==> src/rtl/dmem_portb_arbiter.sv <==
// DMEM port-B arbiter: shares the BRAM port between accelerator reads and
// CCD row writes. Accelerator has default priority. The CCD engine is forced
// through after STARVE_MAX consecutive lost cycles. Port-B strobes are
// registered. A shift register tracks read latency so that the accelerator
// gets a qualified read-data strobe.
module dmem_portb_arbiter #(
    parameter int ADDR_W     = 7,
    parameter int DATA_W     = 256,
    parameter int RD_LAT     = 2,
    parameter int STARVE_MAX = 4
) (
    input  logic              clk,
    input  logic              rst,

    input  logic              acc_req,
    input  logic [ADDR_W-1:0] acc_addr,
    output logic              acc_gnt,
    output logic              acc_rvalid,
    output logic [DATA_W-1:0] acc_rdata,
    output logic              acc_rd_pending,

    input  logic              ccd_req,
    input  logic [ADDR_W-1:0] ccd_addr,
    input  logic [DATA_W-1:0] ccd_wdata,
    output logic              ccd_gnt,

    output logic [ADDR_W-1:0] ram_addr_b,
    output logic [DATA_W-1:0] ram_data_b,
    output logic              ram_rden_b,
    output logic              ram_wren_b,
    input  logic [DATA_W-1:0] ram_q_b
);

    localparam logic [3:0] STARVE_LIM = 4'(STARVE_MAX);

    logic [3:0]        starve_q, starve_d;
    logic [ADDR_W-1:0] addr_q, addr_d;
    logic [DATA_W-1:0] data_q, data_d;
    logic              rden_q, rden_d;
    logic              wren_q, wren_d;
    logic [RD_LAT-1:0] pipe_q;

    logic              ccd_force;
    logic              acc_win;
    logic              ccd_win;

    // Grant decision: CCD wins when alone or when it has waited STARVE_MAX cycles.
    always_comb begin
        ccd_force = ccd_req && (starve_q == STARVE_LIM);
        ccd_win   = !rst && ccd_req && (!acc_req || ccd_force);
        acc_win   = !rst && acc_req && !ccd_win;
    end

    // Starvation counter: counts CCD cycles lost to the accelerator, saturating.
    always_comb begin
        starve_d = starve_q;
        if (ccd_win || !ccd_req) begin
            starve_d = 4'd0;
        end else if (acc_win && (starve_q != STARVE_LIM)) begin
            starve_d = starve_q + 4'd1;
        end
    end

    // Next port-B command: strobes last one cycle; address/data hold when idle.
    always_comb begin
        addr_d = addr_q;
        data_d = data_q;
        rden_d = 1'b0;
        wren_d = 1'b0;
        if (acc_win) begin
            addr_d = acc_addr;
            rden_d = 1'b1;
        end else if (ccd_win) begin
            addr_d = ccd_addr;
            data_d = ccd_wdata;
            wren_d = 1'b1;
        end
    end

    // Registered state. Reset also flushes in-flight reads from the return pipe.
    always_ff @(posedge clk) begin
        if (rst) begin
            starve_q <= 4'd0;
            addr_q   <= '0;
            data_q   <= '0;
            rden_q   <= 1'b0;
            wren_q   <= 1'b0;
            pipe_q   <= '0;
        end else begin
            starve_q  <= starve_d;
            addr_q    <= addr_d;
            data_q    <= data_d;
            rden_q    <= rden_d;
            wren_q    <= wren_d;
            pipe_q[0] <= rden_q;
            for (int i = 1; i < RD_LAT; i++) begin
                pipe_q[i] <= pipe_q[i-1];
            end
        end
    end

    assign acc_gnt        = acc_win;
    assign ccd_gnt        = ccd_win;
    assign ram_addr_b     = addr_q;
    assign ram_data_b     = data_q;
    assign ram_rden_b     = rden_q;
    assign ram_wren_b     = wren_q;
    assign acc_rvalid     = pipe_q[RD_LAT-1];
    assign acc_rdata      = ram_q_b;
    assign acc_rd_pending = rden_q | (|pipe_q);

endmodule

==> config.mk <==
export PLATFORM = asap7
export DESIGN_NAME = dmem_portb_arbiter
export DESIGN_NICKNAME = d
export VERILOG_FILES = /design/src/rtl/dmem_portb_arbiter.sv
export SDC_FILE = /design/constraint.sdc
export NUM_CORES = 1
export LEC_CHECK = 0
export BUFFER_PORTS_ARGS = -buffer_cell BUFx2_ASAP7_75t_R
export CAP_MARGIN = 20
export CORE_AREA = 1.5 1.5 34.1 34.3
export CORNER = WC
export DETAILED_ROUTE_END_ITERATION = 8
export DIE_AREA = 0 0 35.6 35.8
export GPL_ROUTABILITY_DRIVEN = 0
export SYNTH_ARGS = -nofsm -noshare
export SYNTH_HDL_FRONTEND = slang
export SYNTH_SLANG_ARGS = --single-unit
==> constraint.sdc <==
# times in ps, capacitances in fF
create_clock -name clk -period 590 [get_ports clk]
set_input_delay 29.5 -clock clk [delete_from_list [all_inputs] [get_ports clk]]
set_output_delay 29.5 -clock clk [all_outputs]
set_load 0.5 [all_outputs]
-- Yosys cells after proc, flatten, opt, wreduce, memory -nomap -nowiden
Cells that the tools add are included.
Widths: inputs -> output; s select.
- mux-type cells: 4
- divide/modulo/power cells: 0
- equal/unequal tests: 2
- reduce and logical (&&, ||, !) cells: 17
- bitwise operators: 2
- add/sub/neg operators: 1
- multiply operators: 0
- magnitude comparators: 0
- shift-type cells: 0
- operator list (kind ; count):
    $mux 7 ; 2
    $logic_and 1x1->1 ; 6
    $reduce_or 2->1 ; 3
    $add 4x1->4 const B ; 1
    $eq 4x3->1 const B ; 1
    $logic_not 1->1 ; 4
    $ne 4x3->1 const B ; 1
    $logic_or 1x1->1 ; 2
    $mux 1 ; 2
    $reduce_and 2->1 ; 1
    $reduce_bool 2->1 ; 1
    $not 1->1 ; 1
    $or 1x1->1 ; 1
- latch bits: 0
- bits in read-only memories: 0
- memories: 0
- register bits: 271
- memory bits (writable): 0

-- Logic depth before layout (Yosys ltp)
Gate-level depths: netlist of run 1.
- depth in word-level cells: 8
- mapped depth: 7

-- Least setup slack after synthesis of run 1
OpenSTA, ideal clock, no wires.
- path kind: reg2reg
- start point: register starve_q[1]
- end point: register data_q[207], in the netlist ram_data_b[207]
- arrival: 345.6 ps
- setup time: 28.9 ps
- slack: 215.6 ps
- required time: 561.1 ps
- cell stages (with the launch flop): 7
- path through: DFFHQNx1 > NAND2x2 > OA31x2 > BUFx3 > BUFx2 > OA211x2 > AO21x1
- cells in the longest elaborated chain, start to end: 8
- ends and longest elaborated chain (item ; line ; source):
    from (decl) ; 36 ; logic [3:0] starve_q, starve_d;
    from (signal assigned) ; 90 ; starve_q <= starve_d;
    $eq 4x3->1 (*) ; 49 ; ccd_force = ccd_req && (starve_q == STARVE_LIM);
    $logic_and 1x1->1 (*) ; 49 ;
    $logic_or 1x1->1 (*) ; 50 ; ccd_win = !rst && ccd_req && (!acc_req || ccd_force);
    $logic_and 1x1->1 (*) ; 50 ;
    $logic_not 1->1 ; 51 ; acc_win = !rst && acc_req && !ccd_win;
    $logic_and 1x1->1 ; 51 ;
    $not 1->1 (no line) ; -- ;
    $reduce_and 2->1 (no line) (*) ; -- ;
    to (signal assigned) ; 92 ; data_q <= data_d;
    to (decl) ; 38 ; logic [DATA_W-1:0] data_q, data_d;
Every way passes the cells marked *; elsewhere a longest branch is shown, timed or not.
A chain may end at the register's enable or synchronous reset.

-- Worst setup path after layout of run 1
- start point: register starve_q[0]
- end point: register data_q[125], in the netlist ram_data_b[125]
The elaborated chain is that of the path after synthesis.

==> results of run 1 <==
worst min-delay path: stages:
cell,delay (ps)
BUFx2,24
BUFx2,26
BUFx2,26
AO21x1,29
BUFx2,27
registers in the layout (all words and copies together) (netlist names):
signal      flops
starve_q        4
pipe_q          2
ram_data_b    256
ram_rden_b      1
ram_addr_b      7
ram_wren_b      1
worst paths after layout:
path / endpoint / depth (start not counted) / startpoint / slack [ps]
worst min register to register: pipe_q[1]$_SDFF_PP0_ / 2 / pipe_q[0]$_SDFF_PP0_ / 89
worst min-delay path: ram_data_b[165]$_SDFFE_PP0P_ / 5 / ccd_wdata[165] / 6
worst max-delay path: ram_data_b[125]$_SDFFE_PP0P_ / 7 / starve_q[0]$_SDFFE_PP0P_ / 63
worst max register to register: ram_data_b[125]$_SDFFE_PP0P_ / 7 / starve_q[0]$_SDFFE_PP0P_ / 63
metal layers:
layer | GRT usage | vias up
M7 | 0.001224 | -
M6 | 0.02292 | 38
M5 | 0.04128 | 220
M4 | 0.05247 | 764
M3 | 0.09144 | 1595
M2 | 0.1087 | 9051
M1 | - | 6879
per-stage QoR:
step,util,setup slack (ps)
after CTS,0.2242,51.41
final,0.2575,63.39
after floorplan,-,215.6
after global placement,0.1890,90.58
after detailed placement,0.1890,89.18
after global routing,0.2575,33.38
logic make-up (layout without fill, tap and decap cells):
family,Yosys count,after routing,share of synthesized area
buffers and inverters,651,1775,0.2258
AO/OA/AOI/OAI,535,535,0.3085
flip-flops,271,271,0.4454
AND/OR/NAND/NOR,33,33,0.01849
XOR/XNOR,2,2,0.001808
final cells by class:
class | count | area (um^2) | share of cell area
Timing Repair Buffer | 1474 | 108.1 | 0.3947
Sequential cell | 271 | 79.02 | 0.2885
Inverter | 271 | 11.97 | 0.04369
Tap cell | 303 | 8.835 | 0.03225
Clock inverter | 4 | 0.8165 | 0.002980
Multi-Input combinational cell | 570 | 58.33 | 0.2129
Clock buffer | 26 | 6.838 | 0.02496
placed cells by master, fill, tap and decap left out, types with 2 or more instances in the layout:
cell type	n
BUFx5	5
OR4x1	2
OA211x2	263
BUFx8	3
BUFx2	1460
BUFx16f	16
DFFHQNx1	271
NOR2x1	6
INVx1	269
BUFx3	7
BUFx6f	5
OA21x2	7
AND2x2	3
BUFx10	2
AND3x1	9
AO21x1	263
NAND2x1	7
power by group through the flow:
| stage | sequential [mW] | combinational (mW) | clock, mW |
|---|---|---|---|
| after floorplan | 0.476 | 0.0933 | 0 |
| after global placement | 0.477 | 0.129 | 0 |
| after detailed placement | 0.477 | 0.129 | 0 |
| after CTS | 0.463 | 0.164 | 0.364 |
| after global routing | 0.464 | 0.218 | 0.376 |
| final | 0.464 | 0.208 | 0.358 |
what timing repair did:
action / 4_1_cts / 5_1_grt
endpoints found under the hold margin: 271 / 250
gates resized for setup: 0 / 0
hold buffers: 408 / 487
endpoints found under the setup margin: 0 / 0
==> results by group, run 1 <==
Status
  – Outcome: completed

Route
  – WL/cell: 2.542 um
  – Wire length on M4: 1.399 mm
  – DR vias/cell: 6.354
  – DR vias: 18547
  – First DRT Iteration DRCs: 423
  – Wl on M2: 2.100 mm
  – Routed wl M3: 2.834 mm
  – Uppermost layer routed: M7
  – Routed Wire Length: 7.420 mm
  – Residual DRC: 0
  – Routed Antenna Nets: 0
  – DRT Pass-1 Iters: 4

Place
  – Placement Cell Area: 201.1 um^2
  – DP Cell Count: 1994
  – Hpwl dp: 5.079 mm
  – Count of input and output buffers: 542

STA
  – Final hold violation count: 0
  – Slew Viols, Final: 0
  – Final worst path period share: 0.8926
  – Worst-Margin Slew: 284.1 ps
  – Post-route setup TNS: 0 ps
  – Finish-stage setup viols: 0
  – Max Fclk: 1899 MHz
  – Min Tclk post-route: 526.6 ps
  – RSZ-0062 raised after global routing: false
  – Slew headroom: 0.1121
  – Worst Skew: 9.634 ps
  – Fin Hold WS: 5.507 ps

Floorplanning
  – Core area: 1064 um^2
  – Ports: 1055
  – Die W: 35.60 um
  – Die height: 35.80 um
  – Row cnt: 121
  – Die ar.: 1274 um^2
  – Initial Util: 0.1668

Clock network
  – Root buffer cell: BUFx8
  – Worst-skew pair later-pin latency: 128 ps
  – Clk slew on worst S/H paths: 27 ps
  – CTS tree: done
  – H-tree levels: 1
  – Sinks on Clock Net: 271
  – CTS Buf Count: 18
  – Bufs on Longest Clock Path: 3
  – Postcts setup bufs: 0

Setup path
  – Worst EP required: 695 ps
  – Crit Path Max Fanout: 61
  – Slowest-stage cell, CP: DFFHQNx1
  – Kind of critical path: reg -> reg
  – Critical path's top delay family: buffers and inverters
  – CP bufs+invs: 3
  – Startpoint types: flip-flop
  – Cell Chain, Critical Path: NAND2x2 > OA31x2 > BUFx6f > BUFx5 > OA211x2 > AO21x1 > BUFx2
  – Worst Setup End Kind: flip-flop
  – Slowest Stage Delay on Critical Path: 113 ps
  – Arrival @ worst endpoint: 631 ps

Synthesis
  – Mapped Cells: 1492
  – Commonest cells in the synthesized netlist: 346 x BUFx2, 271 x DFFHQNx1, 270 x INVx1
  – Top-count cell post-synth: BUFx2
  – Yosys cell types: 23
  – Most area-hungry cell type in the Yosys netlist: DFFHQNx1
  – Mapped cell area: 177.4 um^2
  – Syn Area/Cell: 0.1189 um^2
  – Dominant cells by area after synthesis: DFFHQNx1 45%, OA211x2 17%, BUFx2 14%, AO21x1 13%, INVx1 6.7%
  – FF+latch count, synth: 271
  – Async S/R FF share, synth: 0
  – Post-synthesis sequential area ratio: 0.4454
  – Post-synth top area share: 0.4454
  – Syn_nets: 2022
  – Synth warnings: 1
  – Top_reg_cell synth: DFFHQNx1

Power and ir drop
  – Pwr dens: 3756 nW/um^2
  – Final Power: 1.029 mW
  – NetSw: 0.2516 mW
  – Switching Fraction: 0.2445
  – Part of the power in registers: 0.450
  – Part of the power in the clock network: 0.347
  – Leakage: 3946 nW
  – Int Pwr: 0.7735 mW
  – Logic gate share of total power: 0.202
  – Worst vdd ir: 3076 uV

Layout
  – Area grow syn2layout: 54.41%
  – Final instance area: 274.0 um^2
  – Filler instances: 4250
  – ANT cells: 0
  – Share of layout cells above drive strength 1: 0.6823
  – Finished Layout Cells: 2919
  – # nets final: 3136

GRT
  – First-pass GRT wire length: 9.467 mm
  – Gr usage total: 0.06089
  – Largest net degree at the start of global routing: 84
  – Vias in the first global route: 14916
  – Total grt overflow: 0

Min path
  – Hold/Removal Path Class: in -> reg

Flow run
  – Reported max-cap violation count: 0
Note: power is estimated with default switching activity, not from simulation.
==> run 2: changes to the inputs <==
--- a/config.mk
+++ b/config.mk
@@ -12,6 +12,7 @@
 export DETAILED_ROUTE_END_ITERATION = 8
 export DIE_AREA = 0 0 35.6 35.8
 export GPL_ROUTABILITY_DRIVEN = 0
+export HOLD_SLACK_MARGIN = 15.0
 export SYNTH_ARGS = -nofsm -noshare
 export SYNTH_HDL_FRONTEND = slang
 export SYNTH_SLANG_ARGS = --single-unit
==> run 2 against run 1 <==
  * Via count increased by 0.11%
  * Critical path type unchanged
  * Die area unchanged
  * Maximum frequency decreased by 0.82%
  * Core utilization unchanged
  * Combinational power about the same
  * Final cell count unchanged
  * Clock-buffer cell count unchanged
  * Flip-flop and latch count unchanged
  * Largest power group unchanged
==> results by group, run 2 (same netlist as run 1, synthesis figures left out) <==
Clock network
  – Postcts setup bufs: 0
  – CTS Buf Count: 18
  – H-tree levels: 1
  – Worst-skew pair later-pin latency: 128 ps
  – Root buffer cell: BUFx8
  – Clk slew on worst S/H paths: 26 ps
  – Bufs on Longest Clock Path: 3
  – CTS tree: done
  – Sinks on Clock Net: 271

GRT
  – Largest net degree at the start of global routing: 84
  – Total grt overflow: 0
  – Gr usage total: 0.06089
  – First-pass GRT wire length: 9.467 mm
  – Vias in the first global route: 14916

Floorplanning
  – Row cnt: 121
  – Ports: 1055
  – Die W: 35.60 um
  – Die height: 35.80 um
  – Initial Util: 0.1668
  – Die ar.: 1274 um^2
  – Core area: 1064 um^2

Min path
  – Hold/Removal Path Class: in -> reg

Power and ir drop
  – Pwr dens: 3758 nW/um^2
  – Int Pwr: 0.7735 mW
  – Part of the power in the clock network: 0.348
  – Leakage: 3948 nW
  – NetSw: 0.2521 mW
  – Worst vdd ir: 3046 uV
  – Switching Fraction: 0.2448
  – Part of the power in registers: 0.450
  – Logic gate share of total power: 0.202

Setup path
  – Arrival @ worst endpoint: 636 ps
  – Crit Path Max Fanout: 61
  – Kind of critical path: reg -> reg
  – Startpoint types: flip-flop
  – Worst Setup End Kind: flip-flop
  – Worst EP required: 695 ps

Place
  – DP Cell Count: 1994
  – Count of input and output buffers: 542
  – Hpwl dp: 5.079 mm

Route
  – DR vias/cell: 6.361
  – First DRT Iteration DRCs: 380
  – Routed wl M3: 2.812 mm
  – Routed Antenna Nets: 0
  – WL/cell: 2.536 um
  – Routed Wire Length: 7.404 mm
  – Residual DRC: 0
  – Wl on M2: 2.115 mm
  – DRT Pass-1 Iters: 4
  – DR vias: 18567
  – Wire length on M4: 1.385 mm

STA
  – Post-route setup TNS: 0 ps
  – RSZ-0062 raised after global routing: false
  – Slew Viols, Final: 0
  – Slew headroom: 0.1248
  – Finish-stage setup viols: 0
  – Max Fclk: 1883 MHz
  – Worst-Margin Slew: 280.1 ps
  – Worst Skew: 9.236 ps
  – Final hold violation count: 0
  – Min Tclk post-route: 531.0 ps
  – Final worst path period share: 0.8999

Layout
  – Area grow syn2layout: 54.41%
  – Max FFs per register: 256
  – # nets final: 3136
  – Most common cell after layout, fill and taps aside: BUFx2
  – ANT cells: 0
  – Share of layout cells above drive strength 1: 0.6823
  – Commonest cells after routing, fill and taps aside: 1460 x BUFx2, 271 x DFFHQNx1, 269 x INVx1
  – Finished Layout Cells: 2919

Flow run
  – Reported max-cap violation count: 0

Status
  – Outcome: completed
==> run 2: cell counts in the layout (fill, tap and decap cells not counted) <==
Identical to the previous run, type by type.
==> run 2: area by class of cell <==
cell class | count | area [um^2]
flip-flops and latches | 271 | 79.02
clock buffers | 26 | 6.838
clock inverters | 4 | 0.8165
fillers | 4260 | 789.8
inverters | 271 | 11.97
repair buffers | 1474 | 108.1
multi-input cells | 570 | 58.33
well taps | 303 | 8.835
==> run 2: worst paths after layout <==
path,from,end,slack [ps],cells past startpoint
setup / recovery,starve_q[0]$_SDFFE_PP0P_,ram_data_b[125]$_SDFFE_PP0P_,59,7
setup reg to reg,starve_q[0]$_SDFFE_PP0P_,ram_data_b[125]$_SDFFE_PP0P_,59,7
hold reg to reg,pipe_q[0]$_SDFF_PP0_,pipe_q[1]$_SDFF_PP0_,89,2
hold / removal,ccd_wdata[165],ram_data_b[165]$_SDFFE_PP0P_,6,5
==> run 2: what timing repair did <==
item,CTS,global route
setup endpoints to repair,0,0
hold endpoints to repair,271,271
resized for setup,0,0
hold buffers,408,487
==> run 2: power groups by stage <==
stage / Clock, mW / Combinational, mW / Sequential [mW]
after global routing: 0.377 / 0.218 / 0.464
after floorplan: 0 / 0.0933 / 0.476
final: 0.358 / 0.208 / 0.464
after global placement: 0 / 0.129 / 0.477
after CTS: 0.364 / 0.164 / 0.463
after detailed placement: 0 / 0.129 / 0.477
==> run 2: critical path, cell delays in order (launching register included) <==
cell	delay [ps]
DFFHQNx1	114
NAND2x2	38
OA31x2	55
BUFx6f	74
BUFx5	90
OA211x2	58
AO21x1	25
BUFx2	26
==> run 2: metal layers <==
metal  global-route usage  vias up  share of wire
M7               0.001224        -         0.0027
M6                0.02292       42          0.035
M5                0.04128      214           0.11
M4                0.05247      755           0.19
M3                0.09144     1549           0.38
M2                 0.1087     9128           0.29
M1                      -     6879              -
==> run 2: stage by stage <==
stage / power (mW) / hold WS, ps / util / setup slack [ps] / area [um^2]
2_1_floorplan: 0.5695 / 42.23 / - / 215.6 / 177.4
3_3_place_gp: 0.6058 / 59.01 / 0.1890 / 90.58 / 201.1
3_5_place_dp: 0.6057 / 59.01 / 0.1890 / 89.18 / 201.1
4_1_cts: 0.9918 / -82.60 / 0.2242 / 51.41 / 238.5
5_1_grt: 1.059 / -7.121 / 0.2575 / 32.54 / 274.0
6_report: 1.030 / 5.652 / 0.2575 / 59.04 / 274.0
==> run 3: changes to the inputs <==
--- a/config.mk
+++ b/config.mk
@@ -5,12 +5,13 @@
 export SDC_FILE = /design/constraint.sdc
 export NUM_CORES = 1
 export LEC_CHECK = 0
+export ABC_AREA = 1
 export BUFFER_PORTS_ARGS = -buffer_cell BUFx2_ASAP7_75t_R
 export CAP_MARGIN = 20
-export CORE_AREA = 1.5 1.5 34.1 34.3
+export CORE_AREA = 1.5 1.5 34.7 34.9
 export CORNER = WC
 export DETAILED_ROUTE_END_ITERATION = 8
-export DIE_AREA = 0 0 35.6 35.8
+export DIE_AREA = 0 0 36.2 36.4
 export GPL_ROUTABILITY_DRIVEN = 0
 export HOLD_SLACK_MARGIN = 15.0
 export SYNTH_ARGS = -nofsm -noshare
==> run 3 against run 2 <==
  * The run now ends with hold timing unresolved
  * Flip-flop and latch count unchanged
  * Clock-buffer cell count rose by 1
  * Synthesized cell count decreased by 1.5%
  * Area after synthesis is 6.1% higher
  * Global-route usage shrank 0.55 points
  * Largest power group unchanged
  * Sequential power grew 3%
==> results by group, run 3 <==
Status
  – Outcome: finished with violations
  – Failing checks: hold timing

Place
  – DP Cell Count: 2006
  – Placement Cell Area: 209.5 um^2
  – Count of input and output buffers: 542
  – Hpwl dp: 4.963 mm
  – Place WS: 54.56 ps

Synthesis
  – Mapped Cells: 1470
  – Yosys cell types: 25
  – Simple-gate portion of the synthesized area: 0.01596
  – Commonest cells in the synthesized netlist: 280 x INVx1, 271 x DFFHQNx1, 269 x AOI21x1
  – Synth warnings: 1
  – Syn_nets: 2000
  – FF+latch count, synth: 271
  – Post-synthesis sequential area ratio: 0.4198
  – Mapped cell area: 188.2 um^2
  – XOR/XNOR Fraction of Synth Area: 0.0008521
  – Most area-hungry cell type in the Yosys netlist: DFFHQNx1
  – Top_reg_cell synth: DFFHQNx1
  – Adder-Cell Fraction of Synth Area: 0
  – Async S/R FF share, synth: 0
  – Dominant cells by area after synthesis: DFFHQNx1 42%, AOI21x1 17%, OAI21x1 16%, BUFx2 10%, INVx1 6.5%
  – Top-count cell post-synth: INVx1
  – Post-synth top area share: 0.4198
  – Largest family of logic cells by synthesized area: compound AO/OA/AOI/OAI gates
  – Compound-Gate Fraction of Synth Area: 0.3318
  – Syn Area/Cell: 0.1280 um^2

Layout
  – Area grow syn2layout: 50.28%
  – Commonest cells after routing, fill and taps aside: 1453 x BUFx2, 280 x INVx1, 271 x DFFHQNx1
  – ANT cells: 0
  – Filler instances: 4535
  – Register area: 79.02 um^2
  – Final instance area: 282.9 um^2
  – Area occupied by multi-input gates: 65.62 um^2
  – Finished Layout Cells: 2936
  – Share of layout cells above drive strength 1: 0.5765
  – Max FFs per register: 256
  – # nets final: 3146
  – Most common cell after layout, fill and taps aside: BUFx2

Route
  – WL/cell: 2.308 um
  – Routed Wire Length: 6.777 mm
  – Wl on M2: 1.931 mm
  – First DRT Iteration DRCs: 178
  – DR vias/cell: 5.745
  – Wire length on M4: 1.124 mm
  – Routed Antenna Nets: 0
  – Routed wl M3: 2.546 mm
  – Residual DRC: 0
  – DR vias: 16866
  – DRT Pass-1 Iters: 4

Setup path
  – Worst EP required: 699 ps
  – Kind of critical path: reg -> reg
  – Crit Path Max Fanout: 57
  – Worst Setup End Kind: flip-flop
  – Startpoint types: flip-flop
  – Arrival @ worst endpoint: 671 ps

STA
  – Worst setup margin: 28.20 ps
  – Final hold violation count: 45
  – Finish-stage setup viols: 0
  – Post-route setup TNS: 0 ps
  – RSZ-0062 raised after global routing: false
  – Max Fclk: 1780 MHz
  – Slew Viols, Final: 0
  – Worst Skew: 7.228 ps
  – Min Tclk post-route: 561.8 ps
  – Slew headroom: 0.2109
  – Fin Hold WS: -65.76 ps
  – Final worst path period share: 0.9522
  – Worst-Margin Slew: 252.5 ps

Floorplanning
  – Die height: 36.40 um
  – Row cnt: 123
  – Core area: 1101 um^2
  – Initial Util: 0.1709
  – Die W: 36.20 um
  – Die ar.: 1318 um^2
  – Ports: 1055

Clock network
  – Postcts setup bufs: 0
  – Clk slew on worst S/H paths: 24 ps
  – Root buffer cell: BUFx8
  – H-tree levels: 1
  – CTS tree: done
  – Worst-skew pair later-pin latency: 128 ps
  – CTS Buf Count: 18
  – Sinks on Clock Net: 271
  – Bufs on Longest Clock Path: 3

GRT
  – Total grt overflow: 0
  – Vias in the first global route: 14239
  – First-pass GRT wire length: 8.849 mm
  – Largest net degree at the start of global routing: 58
  – Gr usage total: 0.05538

Power and ir drop
  – Pwr dens: 3764 nW/um^2
  – Worst vdd ir: 2226 uV
  – Leakage: 3732 nW
  – Final Power: 1.065 mW

Min path
  – Hold/Removal Path Class: in -> reg

Flow run
  – Reported max-cap violation count: 0
## run 3: cell type report
cell class / count / share of cell area
Tap cell: 308 / 0.03175
Clock inverter: 5 / 0.003247
Timing Repair Buffer: 1470 / 0.3818
Multi-Input combinational cell: 571 / 0.2320
Clock buffer: 27 / 0.02459
Inverter: 284 / 0.04721
Sequential cell: 271 / 0.2794
## run 3: final timing paths
| kind | startpoint | to | slack, ps | depth (start not counted) |
|---|---|---|---|---|
| setup / recovery | starve_q[0]$_SDFFE_PP0P_ | ram_data_b[140]$_SDFFE_PP0P_ | 28 | 9 |
| hold / removal | ccd_wdata[163] | ram_data_b[163]$_SDFFE_PP0P_ | -66 | 3 |
| setup reg to reg | starve_q[0]$_SDFFE_PP0P_ | ram_data_b[140]$_SDFFE_PP0P_ | 28 | 9 |
| hold reg to reg | ram_data_b[162]$_SDFFE_PP0P_ | ram_data_b[162]$_SDFFE_PP0P_ | 77 | 1 |
## run 3: kinds of logic (layout without fill, tap and decap cells)
group | count (synthesis) | after routing
XOR/XNOR | 1 | 1
buffers and inverters | 628 | 1786
AO/OA/AOI/OAI | 537 | 537
AND/OR/NAND/NOR | 33 | 33
flip-flops | 271 | 271
## run 3: critical path, cell delays in order (launching register included)
cell and delay [ps]:
DFFHQNx1 98, AND2x2 46, NAND2x1 26, AOI21x1 68
CKINVDCx20 53, BUFx6f 77, OAI21x1 29, BUFx2 43
AOI21x1 19, BUFx2 32
## run 3: report_power, final
part           switching, mW  internal (mW)
sequential            0.0170          0.459
combinational         0.0962          0.128
clock                  0.164          0.197
## run 3: through the flow
step | util | hold slack [ps]
2_1_floorplan | - | 39.45
3_3_place_gp | 0.1903 | 59.01
3_5_place_dp | 0.1903 | 59.01
4_1_cts | 0.2245 | -82.97
5_1_grt | 0.2569 | -77.29
6_report | 0.2569 | -65.76
## run 3: repair_timing
action / 4_1_cts / 5_1_grt
gates resized for setup: 0 / 0
hold buffers: 408 / 490
endpoints found under the hold margin: 271 / 169
## run 3: metal layers
metal | part of all wire | track usage | up-vias
M1 | - | - | 6626
M2 | 0.28 | 0.09398 | 8213
M3 | 0.38 | 0.08297 | 1021
M4 | 0.17 | 0.04743 | 762
M5 | 0.12 | 0.03835 | 202
M6 | 0.053 | 0.03029 | 42
M7 | 0.00074 | 0 | -
